**src/rtl/note_player.sv**
```systemverilog
// note_player: playback sequencer on the read side of the note memory.
// Define NOTE_PLAYER_LOOP_EN to repeat playback until stop or reset.
module note_player #(
   parameter int DATA_WIDTH  = 8,
   parameter int NOTE_CYCLES = 25_000_000,
   parameter int GAP_CYCLES  = 1_000_000,
   parameter int CNT_W       = 25
) (
   input  logic                  clk,
   input  logic                  rst_n,
   input  logic                  start,
   input  logic                  stop,
   input  logic                  pause,
   output logic                  mem_read_rst,
   output logic                  mem_read_en,
   input  logic [DATA_WIDTH-1:0] mem_data,
   input  logic                  mem_ready,
   output logic [DATA_WIDTH-1:0] note_out,
   output logic                  note_valid,
   output logic                  busy,
   output logic                  done
);

   typedef enum logic [2:0] {
      S_IDLE,
      S_REWIND,
      S_FETCH,
      S_CHECK,
      S_PLAY,
      S_GAP,
      S_FINISH
   } state_t;

   localparam logic [CNT_W-1:0] NOTE_LOAD = CNT_W'(NOTE_CYCLES - 1);
   localparam logic [CNT_W-1:0] GAP_LOAD  = CNT_W'((GAP_CYCLES > 0) ? GAP_CYCLES - 1 : 0);
   localparam logic [CNT_W-1:0] CNT_ONE   = CNT_W'(1);

   state_t                r_state;
   logic [CNT_W-1:0]      r_count;
   logic [DATA_WIDTH-1:0] r_note;
   logic                  r_memReadRst;
   logic                  r_memReadEn;
   logic                  r_busy;
   logic                  r_done;
`ifdef NOTE_PLAYER_LOOP_EN
   // Marks the CHECK that directly follows a rewind, so an empty memory cannot loop forever.
   logic                  r_firstCheck;
`endif

   // Strobes and done are raised on the transition into their state, so they are registered one-cycle pulses.
   always_ff @(posedge clk) begin
      if (!rst_n || stop) begin
         r_state      <= S_IDLE;
         r_count      <= '0;
         r_note       <= '0;
         r_memReadRst <= 1'b0;
         r_memReadEn  <= 1'b0;
         r_busy       <= 1'b0;
         r_done       <= 1'b0;
`ifdef NOTE_PLAYER_LOOP_EN
         r_firstCheck <= 1'b0;
`endif
      end else begin
         r_memReadRst <= 1'b0;
         r_memReadEn  <= 1'b0;
         r_done       <= 1'b0;
         case (r_state)
            S_IDLE: begin
               if (start) begin
                  r_state      <= S_REWIND;
                  r_memReadRst <= 1'b1;
                  r_busy       <= 1'b1;
               end
            end
            S_REWIND: begin
               r_state     <= S_FETCH;
               r_memReadEn <= 1'b1;
`ifdef NOTE_PLAYER_LOOP_EN
               r_firstCheck <= 1'b1;
`endif
            end
            S_FETCH: begin
               r_state <= S_CHECK;
            end
            S_CHECK: begin
`ifdef NOTE_PLAYER_LOOP_EN
               r_firstCheck <= 1'b0;
`endif
               if (mem_ready) begin
                  r_state <= S_PLAY;
                  r_note  <= mem_data;
                  r_count <= NOTE_LOAD;
               end else begin
                  r_note <= '0;
`ifdef NOTE_PLAYER_LOOP_EN
                  if (r_firstCheck) begin
                     r_state <= S_IDLE;
                     r_busy  <= 1'b0;
                  end else begin
                     r_state <= S_FINISH;
                     r_done  <= 1'b1;
                  end
`else
                  r_state <= S_FINISH;
                  r_done  <= 1'b1;
`endif
               end
            end
            S_PLAY: begin
               if (!pause) begin
                  if (r_count == '0) begin
                     if (GAP_CYCLES > 0) begin
                        r_state <= S_GAP;
                        r_count <= GAP_LOAD;
                        r_note  <= '0;
                     end else begin
                        r_state     <= S_FETCH;
                        r_memReadEn <= 1'b1;
                     end
                  end else begin
                     r_count <= r_count - CNT_ONE;
                  end
               end
            end
            S_GAP: begin
               if (!pause) begin
                  if (r_count == '0) begin
                     r_state     <= S_FETCH;
                     r_memReadEn <= 1'b1;
                  end else begin
                     r_count <= r_count - CNT_ONE;
                  end
               end
            end
            S_FINISH: begin
               r_note <= '0;
`ifdef NOTE_PLAYER_LOOP_EN
               r_state      <= S_REWIND;
               r_memReadRst <= 1'b1;
`else
               r_state <= S_IDLE;
               r_busy  <= 1'b0;
`endif
            end
            default: begin
               r_state <= S_IDLE;
               r_busy  <= 1'b0;
               r_note  <= '0;
            end
         endcase
      end
   end

   assign mem_read_rst = r_memReadRst;
   assign mem_read_en  = r_memReadEn;
   assign note_out     = r_note;
   assign busy         = r_busy;
   assign done         = r_done;
   assign note_valid   = (r_state == S_PLAY) && (r_note != '0) && !pause;

endmodule

```
**config.mk**
```make
export PLATFORM = asap7
export DESIGN_NAME = note_player
export DESIGN_NICKNAME = d
export VERILOG_FILES = /design/src/rtl/note_player.sv
export SDC_FILE = /design/constraint.sdc
export NUM_CORES = 1
export LEC_CHECK = 0
export BUFFER_PORTS_ARGS = -buffer_cell BUFx2_ASAP7_75t_R
export CAP_MARGIN = 10
export CORE_MARGIN = 1.2
export CORE_UTILIZATION = 64
export CORNER = BC
export DETAILED_ROUTE_END_ITERATION = 10
export GPL_ROUTABILITY_DRIVEN = 0
export PLACE_DENSITY = 0.95
export SLEW_MARGIN = 15
export SYNTH_ARGS = -nofsm -noshare
export SYNTH_HDL_FRONTEND = slang
export SYNTH_SLANG_ARGS = --single-unit
```
**constraint.sdc**
```tcl
# times in ps, capacitances in fF
create_clock -name clk -period 555 [get_ports clk]
set_clock_uncertainty 20 [all_clocks]
set_input_delay 27.75 -clock clk [delete_from_list [all_inputs] [get_ports clk]]
set_output_delay 27.75 -clock clk [all_outputs]
set_load 0.5 [all_outputs]
```
==> impl_results.md, run 1 <==
* Avg Vias per Cell at 7.53
* Max Slew Vio Count at 0
* RSZ-0062 raised after global routing: no
* Mapped Cells at 278
* N_diodes at 0
* Num rows at 26
* Post-route clock period utilization at 0.466
* Total power at 188 uW
* Root Driver: BUFx2
* I/O pin total at 27
* Crit path required time at 575 ps
* Wirelength per Cell at 1.94 um
* Yosys warnings at 1
* Clk pin slew, worst setup/hold paths at 26 ps
* Clk sinks at 40
* Fin util at 0.768
* Starting Density at 0.681
* Die area at 96.2 um^2
* Final setup margin at 297 ps
* Number of global-route vias before repair at 2589
* CTS Buf Count at 5
* Buf+Inv Stages, Crit Path at 0
* Measured slew at the worst slew-check pin at 144 ps
* M4 wire len at 70 um
* Die height at 9.81 um
* Pwr Density at 4740 nW/um^2
* Critical Path End Type: flip-flop
* GR Util M2 at 0.209
* Max Cap Viol at 0
* CTS resizes at 0
* Sequential share of the synthesized area at 0.332
* Avg Cell Area, Syn at 0.126 um^2
* Clock Tree Buf Depth at 2
* GR Util M3 at 0.193
* Post-route DRC at 0
* Fin Setup TNS at 0 ps
* Crit path DAT at 279 ps
* Fmax at 3870 MHz
* Layout Cells excl Fill at 373
* Detailed Place HPWL at 473 um
* Final Hold Viols at 0
* Distinct cells, synth at 37
* Syn Nets at 292
* Register Area at 11.7 um^2
* GRT Util Overall at 0.0935
* M2 Wirelength at 271 um
* Core Region at 51.6 um^2
* M3 wire length at 366 um
* Pre-CTS setup slack at 303 ps
* Share of layout cells above drive strength 1 at 0.396
* Worst-Skew Late Latency at 40 ps
* Worst path max stage delay at 68 ps
* Max VDD drop at 0.00110 V
* M4 Resource Use GR at 0.0266
* Largest net degree at the start of global routing at 29
* Tmin final at 258 ps
* Drt first pass iters at 4
* TritonCTS clock tree: done
* Die Wd at 9.81 um
* Filler Cell Count at 226
* Antenna violation net count after detailed routing at 0
* Synthesis-stage register bit count at 40
* H-tree depth at 2
* Class of the worst hold path: in -> reg
* DR vias at 2807
* First-pass GRT wire length at 1190 um
* Placed Instances at 346
* Total congestion overflow at 0
* Rel. slew slack at 0.550
* Setup-failing EPs final at 0
* Total Nets Final at 335
* DRT iter0 DRCs at 62
* Most Crowded Layer GR: M2
* Post-Syn Area at 35.1 um^2
* Critical path fanouts, max at 24
* WL final at 725 um
* Critical setup path kind: reg -> reg
* Critical Path Start Type: flip-flop
* LEAKAGE at 0.0275 uW
* Top cell family by delay on the critical path: compound AO/OA/AOI/OAI gates
* Multi-input logic area at 20.9 um^2
* CP cell instances: NOR2x2 -> AO32x1 -> OA31x2 -> OA211x2 -> OA21x2
* Status: complete, no violations
* Slowest-stage cell, CP: DFFHQNx1
* Layout Area Growth over Synthesis at 12.7%
* Input/output buffers at 26
[cells in the final DEF (no fill, tap or decap), types with 4 or more instances in the layout]
cell type  count
OR4x1          4
AND4x2        10
DFFHQNx1      40
OA211x2       12
AOI21x1       18
AO21x1        17
AND5x1         5
NAND3x1        4
OA21x2        21
INVx1         33
OR3x1          4
AND4x1        13
BUFx2         52
NOR2x1         5
AND3x1        18
NAND2x1       21
AND2x2        11
[synth_stat cells, drive strengths merged]
library cell | n | area, um^2
AND4 | 23 | 2.49
AO21 | 18 | 1.59
NAND2 | 21 | 1.84
OA211 | 12 | 1.40
BUF | 10 | 1.06
NAND3 | 4 | 0.642
AO221 | 1 | 0.146
XNOR2 | 2 | 0.321
AND3 | 21 | 2.08
OR2 | 3 | 0.262
OR5 | 1 | 0.117
NOR2 | 6 | 0.583
DFFHQN | 40 | 11.7
AO31 | 2 | 0.467
AND5 | 5 | 0.583
OR4 | 4 | 0.408
AOI21 | 18 | 2.10
OR3 | 9 | 0.919
OAI21 | 3 | 0.350
OA21 | 21 | 2.14
OA31 | 2 | 0.437
INV | 34 | 1.52
AOI211 | 3 | 0.525
AND2 | 11 | 0.962
AO32 | 3 | 0.350
OAI22 | 1 | 0.146
[state kept, by name, summed over array words and instances (netlist names)]
name and count:
mem_read_en 1, busy 1, mem_read_rst 1, done 1
r_count 25, r_state 3, note_out 8
[cells by family after synthesis]
logic type | Yosys count | synth area share
flops | 40 | 0.332
simple gates | 108 | 0.310
xor+xnor | 2 | 0.00914
compound gates | 84 | 0.275
buf+inv | 44 | 0.0735
[per-stage QoR]
step	instance area (um^2)	hold slack [ps]
floorplan	35.1	12.9
global placement	37.5	22.5
detailed placement	37.5	23.3
CTS	39.6	3.76
global route	39.6	3.58
finish	39.6	5.36
[worst paths after layout]
| kind | from | to | slack (ps) | cells past startpoint |
|---|---|---|---|---|
| worst max-delay path | r_state[1]$_SDFFE_PP0P_ | r_count[14]$_SDFFE_PP0P_ | 297 | 5 |
| worst min-delay path | start | r_state[0]$_SDFFE_PP0P_ | 5 | 5 |
| worst max register to register | r_state[1]$_SDFFE_PP0P_ | r_count[14]$_SDFFE_PP0P_ | 297 | 5 |
| worst min register to register | r_count[24]$_SDFFE_PP0P_ | r_count[24]$_SDFFE_PP0P_ | 24 | 1 |
[where the power goes]
group	switching (uW)	internal (uW)
registers	0.922	109
logic	8.28	7.97
clock network	35.3	26.7
total	44.5	143
[layer usage]
layer | part of all wire | vias up
M3 | 0.50 | 191
M2 | 0.37 | 1496
M6 | 0 | 0
M5 | 0.023 | 0
M4 | 0.097 | 28
M7 | 0 | -
M1 | - | 1092
[layout make-up]
cell class              instances  share of cell area
clock buffers                   7              0.0169
inverters                      34              0.0383
multi-input cells             194               0.527
flip-flops and latches         40               0.295
well taps                      52              0.0383
repair buffers                 46              0.0847
[worst min-delay path, stage by stage]
cell,delay (ps)
BUFx2,10
BUFx2,13
INVx1,5
AO21x1,13
AOI21x1,8
[timing repair]
item / CTS / global route
hold endpoints to repair: 12 / 0
hold buffers: 20 / 0
setup buffers: 0 / 0
No activity file was read; power rests on OpenSTA's default activity.
==> run 2, diff against run 1 <==
- CORE_UTILIZATION: 64 -> 59
- PLACE_DENSITY: 0.95 -> 0.89
- clock period: 555 -> 240 ps (I/O delays scaled with it)
==> run 2 against run 1 <==
Net effect: core utilization down 0.95 points; maximum frequency up 12%; largest cell class unchanged; worst hold slack worse by 4.2 ps; setup slack worse by 290 ps; register-to-register slack worse by 290 ps; via count up 11%; critical path type unchanged; global-route usage up 0.51 points.
==> impl_results.md, run 2 (synthesis gave the netlist of run 1 again) <==
* Starting Density at 0.606 (-0.0754)
* Clk sinks at 40 (unchanged)
* Critical path fanouts, max at 13 (-46%)
* Max Cap Viol at 0 (unchanged)
* Setup-failing EPs final at 0 (unchanged)
* RSZ-0062 raised after global routing: no
* Max VDD drop at 0.00272 V (+150%)
* Max Slew Vio Count at 0 (unchanged)
* Rel. slew slack at 0.762 (+0.212)
* Leading cell type in the layout, fill and taps excluded: BUFx2
* Antenna violation net count after detailed routing at 0 (unchanged)
* WL final at 799 um (+10%)
* Input/output buffers at 26 (unchanged)
* Measured slew at the worst slew-check pin at 76.2 ps (-68.0 ps)
* Worst r2r dst: r_count[3]$_SDFFE_PP0P_
* Cell count of the worst reg-to-reg path at 6 (+1)
* Die height at 10.1 um (+3.1%)
* N_diodes at 0 (unchanged)
* Die Wd at 10.1 um (+3.1%)
* Buf+Inv Stages, Crit Path at 1 (+1)
* Worst Setup SP: r_count[2]$_SDFFE_PP0P_
* Drt first pass iters at 4 (unchanged)
* CTS Buf Count at 5 (unchanged)
* TritonCTS clock tree: done
* Critical setup path kind: reg -> reg
* Top cell family by delay on the critical path: simple AND/OR/NAND/NOR gates
* Clock share of power at 0.411 (+0.081)
* First-pass GRT wire length at 1290 um (+8.3%)
* Fin Setup TNS at 0 ps (unchanged)
* Switch Pwr at 115 uW (+160%)
* CP most frequent cell: AOI21x1
* Die area at 102 um^2 (+6.4%)
* Largest net degree at the start of global routing at 29 (unchanged)
* Logic gate share of total power at 0.086 (about the same)
* Slowest-stage cell, CP: DFFHQNx1
* Register-to-register setup slack at 10 ps (-287 ps)
* Worst path max stage delay at 55 ps (-13 ps)
* Fmax at 4350 MHz (+12%)
* Reg with most FFs: r_count
* Critical path depth at 6 (+1)
* R2r startpoint: r_count[2]$_SDFFE_PP0P_
* DRT iter0 DRCs at 48 (-23%)
* Total congestion overflow at 0 (unchanged)
* Number of global-route vias before repair at 2854 (+10%)
* GRT Util Overall at 0.0986 (+0.00507)
* Core Region at 58.0 um^2 (+12%)
* Num rows at 28 (+7.7%)
* H-tree depth at 2 (unchanged)
* CP endpoint: r_count[3]$_SDFFE_PP0P_
* Status: complete, no violations
* Pwr Density at 11400 nW/um^2 (+140%)
* Total Nets Final at 383 (+14%)
* Clk pin slew, worst setup/hold paths at 29 ps (+3 ps)
* Share of layout cells above drive strength 1 at 0.476 (+0.0800)
* Critical Path Start Type: flip-flop
* Post-route DRC at 0 (unchanged)
* CTS resizes at 0 (unchanged)
* Crit path DAT at 243 ps (-35 ps)
* Most frequent cells in the layout: 77 x BUFx2, 40 x DFFHQNx1, 33 x INVx1
* Clock Tree Buf Depth at 2 (unchanged)
* Crit path required time at 253 ps (-322 ps)
* Class of the worst hold path: in -> reg
* Sequential share of power at 0.502 (-0.081)
* Sw Ratio at 0.229 (-0.00819)
* Worst-Skew Late Latency at 42 ps (+3 ps)
* Avg Vias per Cell at 7.28 (-3.2%)
* Internal Power at 388 uW (+170%)
* Critical Path End Type: flip-flop
* Detailed Place HPWL at 528 um (+12%)
* Fin util at 0.758 (-0.00952)
* CP cell instances: AND4x2 -> AND3x4 -> AOI21x1 -> BUFx3 -> AOI21x1 -> OA21x2
* Post-route clock period utilization at 0.958 (+0.493)
* Final Hold Viols at 0 (unchanged)
* DR vias at 3102 (+11%)
* Number of flip-flops in the largest register at 25 (unchanged)
* Tmin final at 230 ps (-28.4 ps)
* Root Driver: BUFx2
* Layout Area Growth over Synthesis at 25.2%
* LEAKAGE at 0.0330 uW (+20%)
* Wirelength per Cell at 1.88 um (-3.5%)
* I/O pin total at 27 (unchanged)
[run 2: cell types whose count changed in the layout (fill, tap and decap cells not counted), sizes merged]
cell | previous run | this run
BUF | 53 | 101
INV | 34 | 35
[run 2: layer usage]
layer	wire length, um	track usage
M2	268	0.197
M3	423	0.221
M4	79	0.0282
M5	27	0.0268
M6	0	0
M7	0	0
[run 2: power groups by stage]
stage               Sequential (uW)  Clock (uW)  Combinational (uW)
floorplan                       262           0                24.0
global placement                263           0                31.6
detailed placement              263           0                31.8
CTS                             253         205                41.9
global route                    253         214                45.0
finish                          253         207                43.3
[run 2: worst register-to-register path: cells and delay by family, from the launching register on]
kind / cells / stage delay (ps)
and+or+nand+nor: 2 / 66
AOI/OAI and AO/OA: 3 / 55
buffers and inverters: 1 / 27
DFF: 1 / 55
[run 2: per-stage QoR]
stage,worst slack (ps),area [um^2],power (uW),cells,hold WS (ps)
final,9.99,44.0,503,426,1.13
after global routing,4.51,44.0,512,426,1.38
after global placement,14.1,39.5,294,372,10.1
after floorplan,21.7,35.1,286,278,-2.83
after CTS,14.8,43.8,500,424,1.16
after detailed placement,12.3,39.5,295,372,10.6
[run 2: worst min path at each step]
| stage | start | to | slack (ps) | cells past startpoint |
|---|---|---|---|---|
| after global routing | mem_ready | done$_SDFF_PP0_ | 1 | 6 |
| after CTS | mem_data[7] | note_out[7]$_SDFFE_PP0P_ | 1 | 6 |
| after global placement | mem_data[4] | note_out[4]$_SDFFE_PP0P_ | 10 | 3 |
| final | mem_ready | done$_SDFF_PP0_ | 1 | 6 |
| after floorplan | mem_data[0] | note_out[0]$_SDFFE_PP0P_ | -3 | 2 |
| after detailed placement | mem_data[3] | note_out[3]$_SDFFE_PP0P_ | 11 | 3 |
[run 2: what timing repair did]
action | CTS | global route
hold endpoints to repair | 18 | 2
setup buffers | 0 | 0
hold buffers | 44 | 2
[run 2: area by class of cell]
| class | instances | area, um^2 |
|---|---|---|
| clock buffer | 7 | 1.04 |
| clock inverter | 1 | 0.0729 |
| fill | 251 | 14.0 |
| inverter | 34 | 1.52 |
| multi-input combinational | 194 | 20.9 |
| sequential | 40 | 11.7 |
| tap | 56 | 1.63 |
| timing repair buffer | 94 | 7.17 |
==> run 3, diff against run 2 <==
- BUFFER_PORTS_ARGS: -buffer_cell BUFx2_ASAP7_75t_R -> -buffer_cell BUFx3_ASAP7_75t_R
- SKIP_CTS_REPAIR_TIMING: default -> 1
==> run 3 against run 2 <==
Net effect: clock-buffer cell count did not move; core utilization rose by 0.30 points; clock power fell by 27%; worst hold slack got worse by 0.66 ps; sequential share of layout area fell by 0.11 points; register-to-register slack improved by 2 ps; critical endpoint is now r_count[1]$_SDFFE_PP0P_.
==> impl_results.md, run 3 (synthesis gave the netlist of run 1 again) <==
* Status: complete, no violations
* Avg Vias per Cell at 7.38 (+1.4%)
* Post-route DRC at 0 (unchanged)
* First-pass GRT wire length at 1160 um (-10%)
* Clk sinks at 40 (unchanged)
* Die Wd at 10.1 um (unchanged)
* Input/output buffers at 26 (unchanged)
* Multi-input logic area at 20.9 um^2 (unchanged)
* Pre-CTS setup slack at 14.9 ps (+2.55 ps)
* Die height at 10.1 um (unchanged)
* Crit path required time at 260 ps (+6 ps)
* Pwr Density at 10200 nW/um^2 (-11%)
* Register-to-register setup slack at 12 ps (+2 ps)
* Max VDD drop at 0.00348 V (+28%)
* WL final at 848 um (+6.1%)
* Measured slew at the worst slew-check pin at 76.0 ps (-0.184 ps)
* Starting Density at 0.606 (unchanged)
* Critical setup path kind: reg -> reg
* Max Slew Vio Count at 0 (unchanged)
* Clk pin slew, worst setup/hold paths at 30 ps (about the same)
* CTS Buf Count at 5 (unchanged)
* Max Cap Viol at 0 (unchanged)
* Class of the worst hold path: in -> reg
* Tmin final at 228 ps (-2.15 ps)
* Register Area at 11.7 um^2 (unchanged)
* Final Hold Viols at 0 (unchanged)
* Antenna violation net count after detailed routing at 0 (unchanged)
* Hold Path End: r_count[23]$_SDFFE_PP0P_
* I/O pin total at 27 (unchanged)
* GRT Util Overall at 0.0873 (-0.0112)
* Number of global-route vias before repair at 2633 (-7.7%)
* Most frequent cells in the layout: 51 x BUFx2, 49 x BUFx3, 40 x DFFHQNx1
* Drt first pass iters at 6 (+2)
* Critical path fanouts, max at 13 (unchanged)
* Num rows at 28 (unchanged)
* Fmax at 4390 MHz (+0.94%)
* Filler Cell Count at 220 (-12%)
* Hold Crit Depth at 6 (unchanged)
* Clock Tree Buf Depth at 2 (unchanged)
* Total Nets Final at 384 (+0.26%)
* Layout Area Growth over Synthesis at 25.7%
* Root Driver: BUFx2
* Core Region at 58.0 um^2 (unchanged)
* Worst-Skew Late Latency at 42 ps (about the same)
* Worst r2r dst: r_count[1]$_SDFFE_PP0P_
* Leading cell type in the layout, fill and taps excluded: BUFx2
* Fin util at 0.761 (+0.00302)
* RSZ-0062 raised after global routing: no
* H-tree depth at 2 (unchanged)
* Fin Setup TNS at 0 ps (unchanged)
* Dpl cell area at 40.1 um^2 (+1.6%)
* Setup-failing EPs final at 0 (unchanged)
* Cell count of the worst reg-to-reg path at 5 (-1)
* Worst hold start: stop
* Die area at 102 um^2 (unchanged)
* Crit path DAT at 247 ps (+4 ps)
* LEAKAGE at 0.0337 uW (+2.3%)
* R2r startpoint: r_state[1]$_SDFFE_PP0P_
* N_diodes at 0 (unchanged)
* Post-route cell area at 44.1 um^2 (+0.40%)
* Detailed Place HPWL at 528 um (about the same)
* Total congestion overflow at 0 (unchanged)
* Share of layout cells above drive strength 1 at 0.477 (+0.00141)
* TritonCTS clock tree: done
* Critical Path Start Type: flip-flop
* Reg with most FFs: r_count
* Wirelength per Cell at 1.99 um (+5.9%)
* Largest net degree at the start of global routing at 29 (unchanged)
* Number of flip-flops in the largest register at 25 (unchanged)
* Final setup margin at 12.1 ps (+2.15 ps)
* Post-route clock period utilization at 0.949 (-0.00896)
* Rel. slew slack at 0.762 (about the same)
* DRT iter0 DRCs at 44 (-8.3%)
* DR vias at 3152 (+1.6%)
* Critical Path End Type: flip-flop
[run 3: changes by cell type in the layout (fill, tap and decap cells not counted)]
cell | previous run | this run
BUFx2 | 77 | 51
BUFx24 | 1 | 0
BUFx3 | 22 | 49
BUFx6f | 0 | 1
[run 3: final cells by class]
cell class / instances / area share
multi-input cells: 194 / 0.473
flip-flops and latches: 40 / 0.264
repair buffers: 95 / 0.175
well taps: 56 / 0.0370
inverters: 34 / 0.0344
clock buffers: 7 / 0.0152
clock inverters: 1 / 0.00165
[run 3: critical path: stages, from the launching register on]
cell	delay (ps)
DFFHQNx1	59
INVx3	12
OR3x2	33
AO21x2	35
OR3x4	37
OA211x2	26
[run 3: worst max-delay path by stage]
stage	from	endpoint	cells past startpoint
detailed placement	r_state[1]$_SDFFE_PP0P_	r_count[1]$_SDFFE_PP0P_	5
global route	r_state[2]$_SDFFE_PP0P_	r_count[14]$_SDFFE_PP0P_	7
CTS	r_state[2]$_SDFFE_PP0P_	r_count[23]$_SDFFE_PP0P_	7
global placement	r_state[1]$_SDFFE_PP0P_	r_count[1]$_SDFFE_PP0P_	5
floorplan	r_count[9]$_SDFFE_PP0P_	r_count[4]$_SDFFE_PP0P_	6
finish	r_state[1]$_SDFFE_PP0P_	r_count[1]$_SDFFE_PP0P_	5
[run 3: per-layer routing]
layer | wire, um | global-route usage | up-vias
M7 | 0 | 0 | -
M3 | 451 | 0.186 | 265
M1 | - | - | 1191
M6 | 0 | 0 | 0
M5 | 31 | 0.0201 | 2
M4 | 98 | 0.0226 | 36
M2 | 266 | 0.191 | 1658
[run 3: where the power goes]
| group | switching, uW | total, uW | internal (uW) | leakage, uW |
|---|---|---|---|---|
| sequential | 1.39 | 253 | 251 | 0.00659 |
| clock | 87.2 | 151 | 64.1 | 0.000538 |
| combinational | 21.8 | 45.6 | 23.8 | 0.0266 |
| total | 110 | 449 | 339 | 0.0337 |
[run 3: metrics by stage]
step / total power, uW / hold slack (ps) / cells
floorplan: 286 / -2.83 / 278
global placement: 296 / 8.99 / 374
detailed placement: 297 / 9.38 / 374
CTS: 436 / -36.1 / 382
global route: 457 / -0.277 / 427
finish: 449 / 0.475 / 427
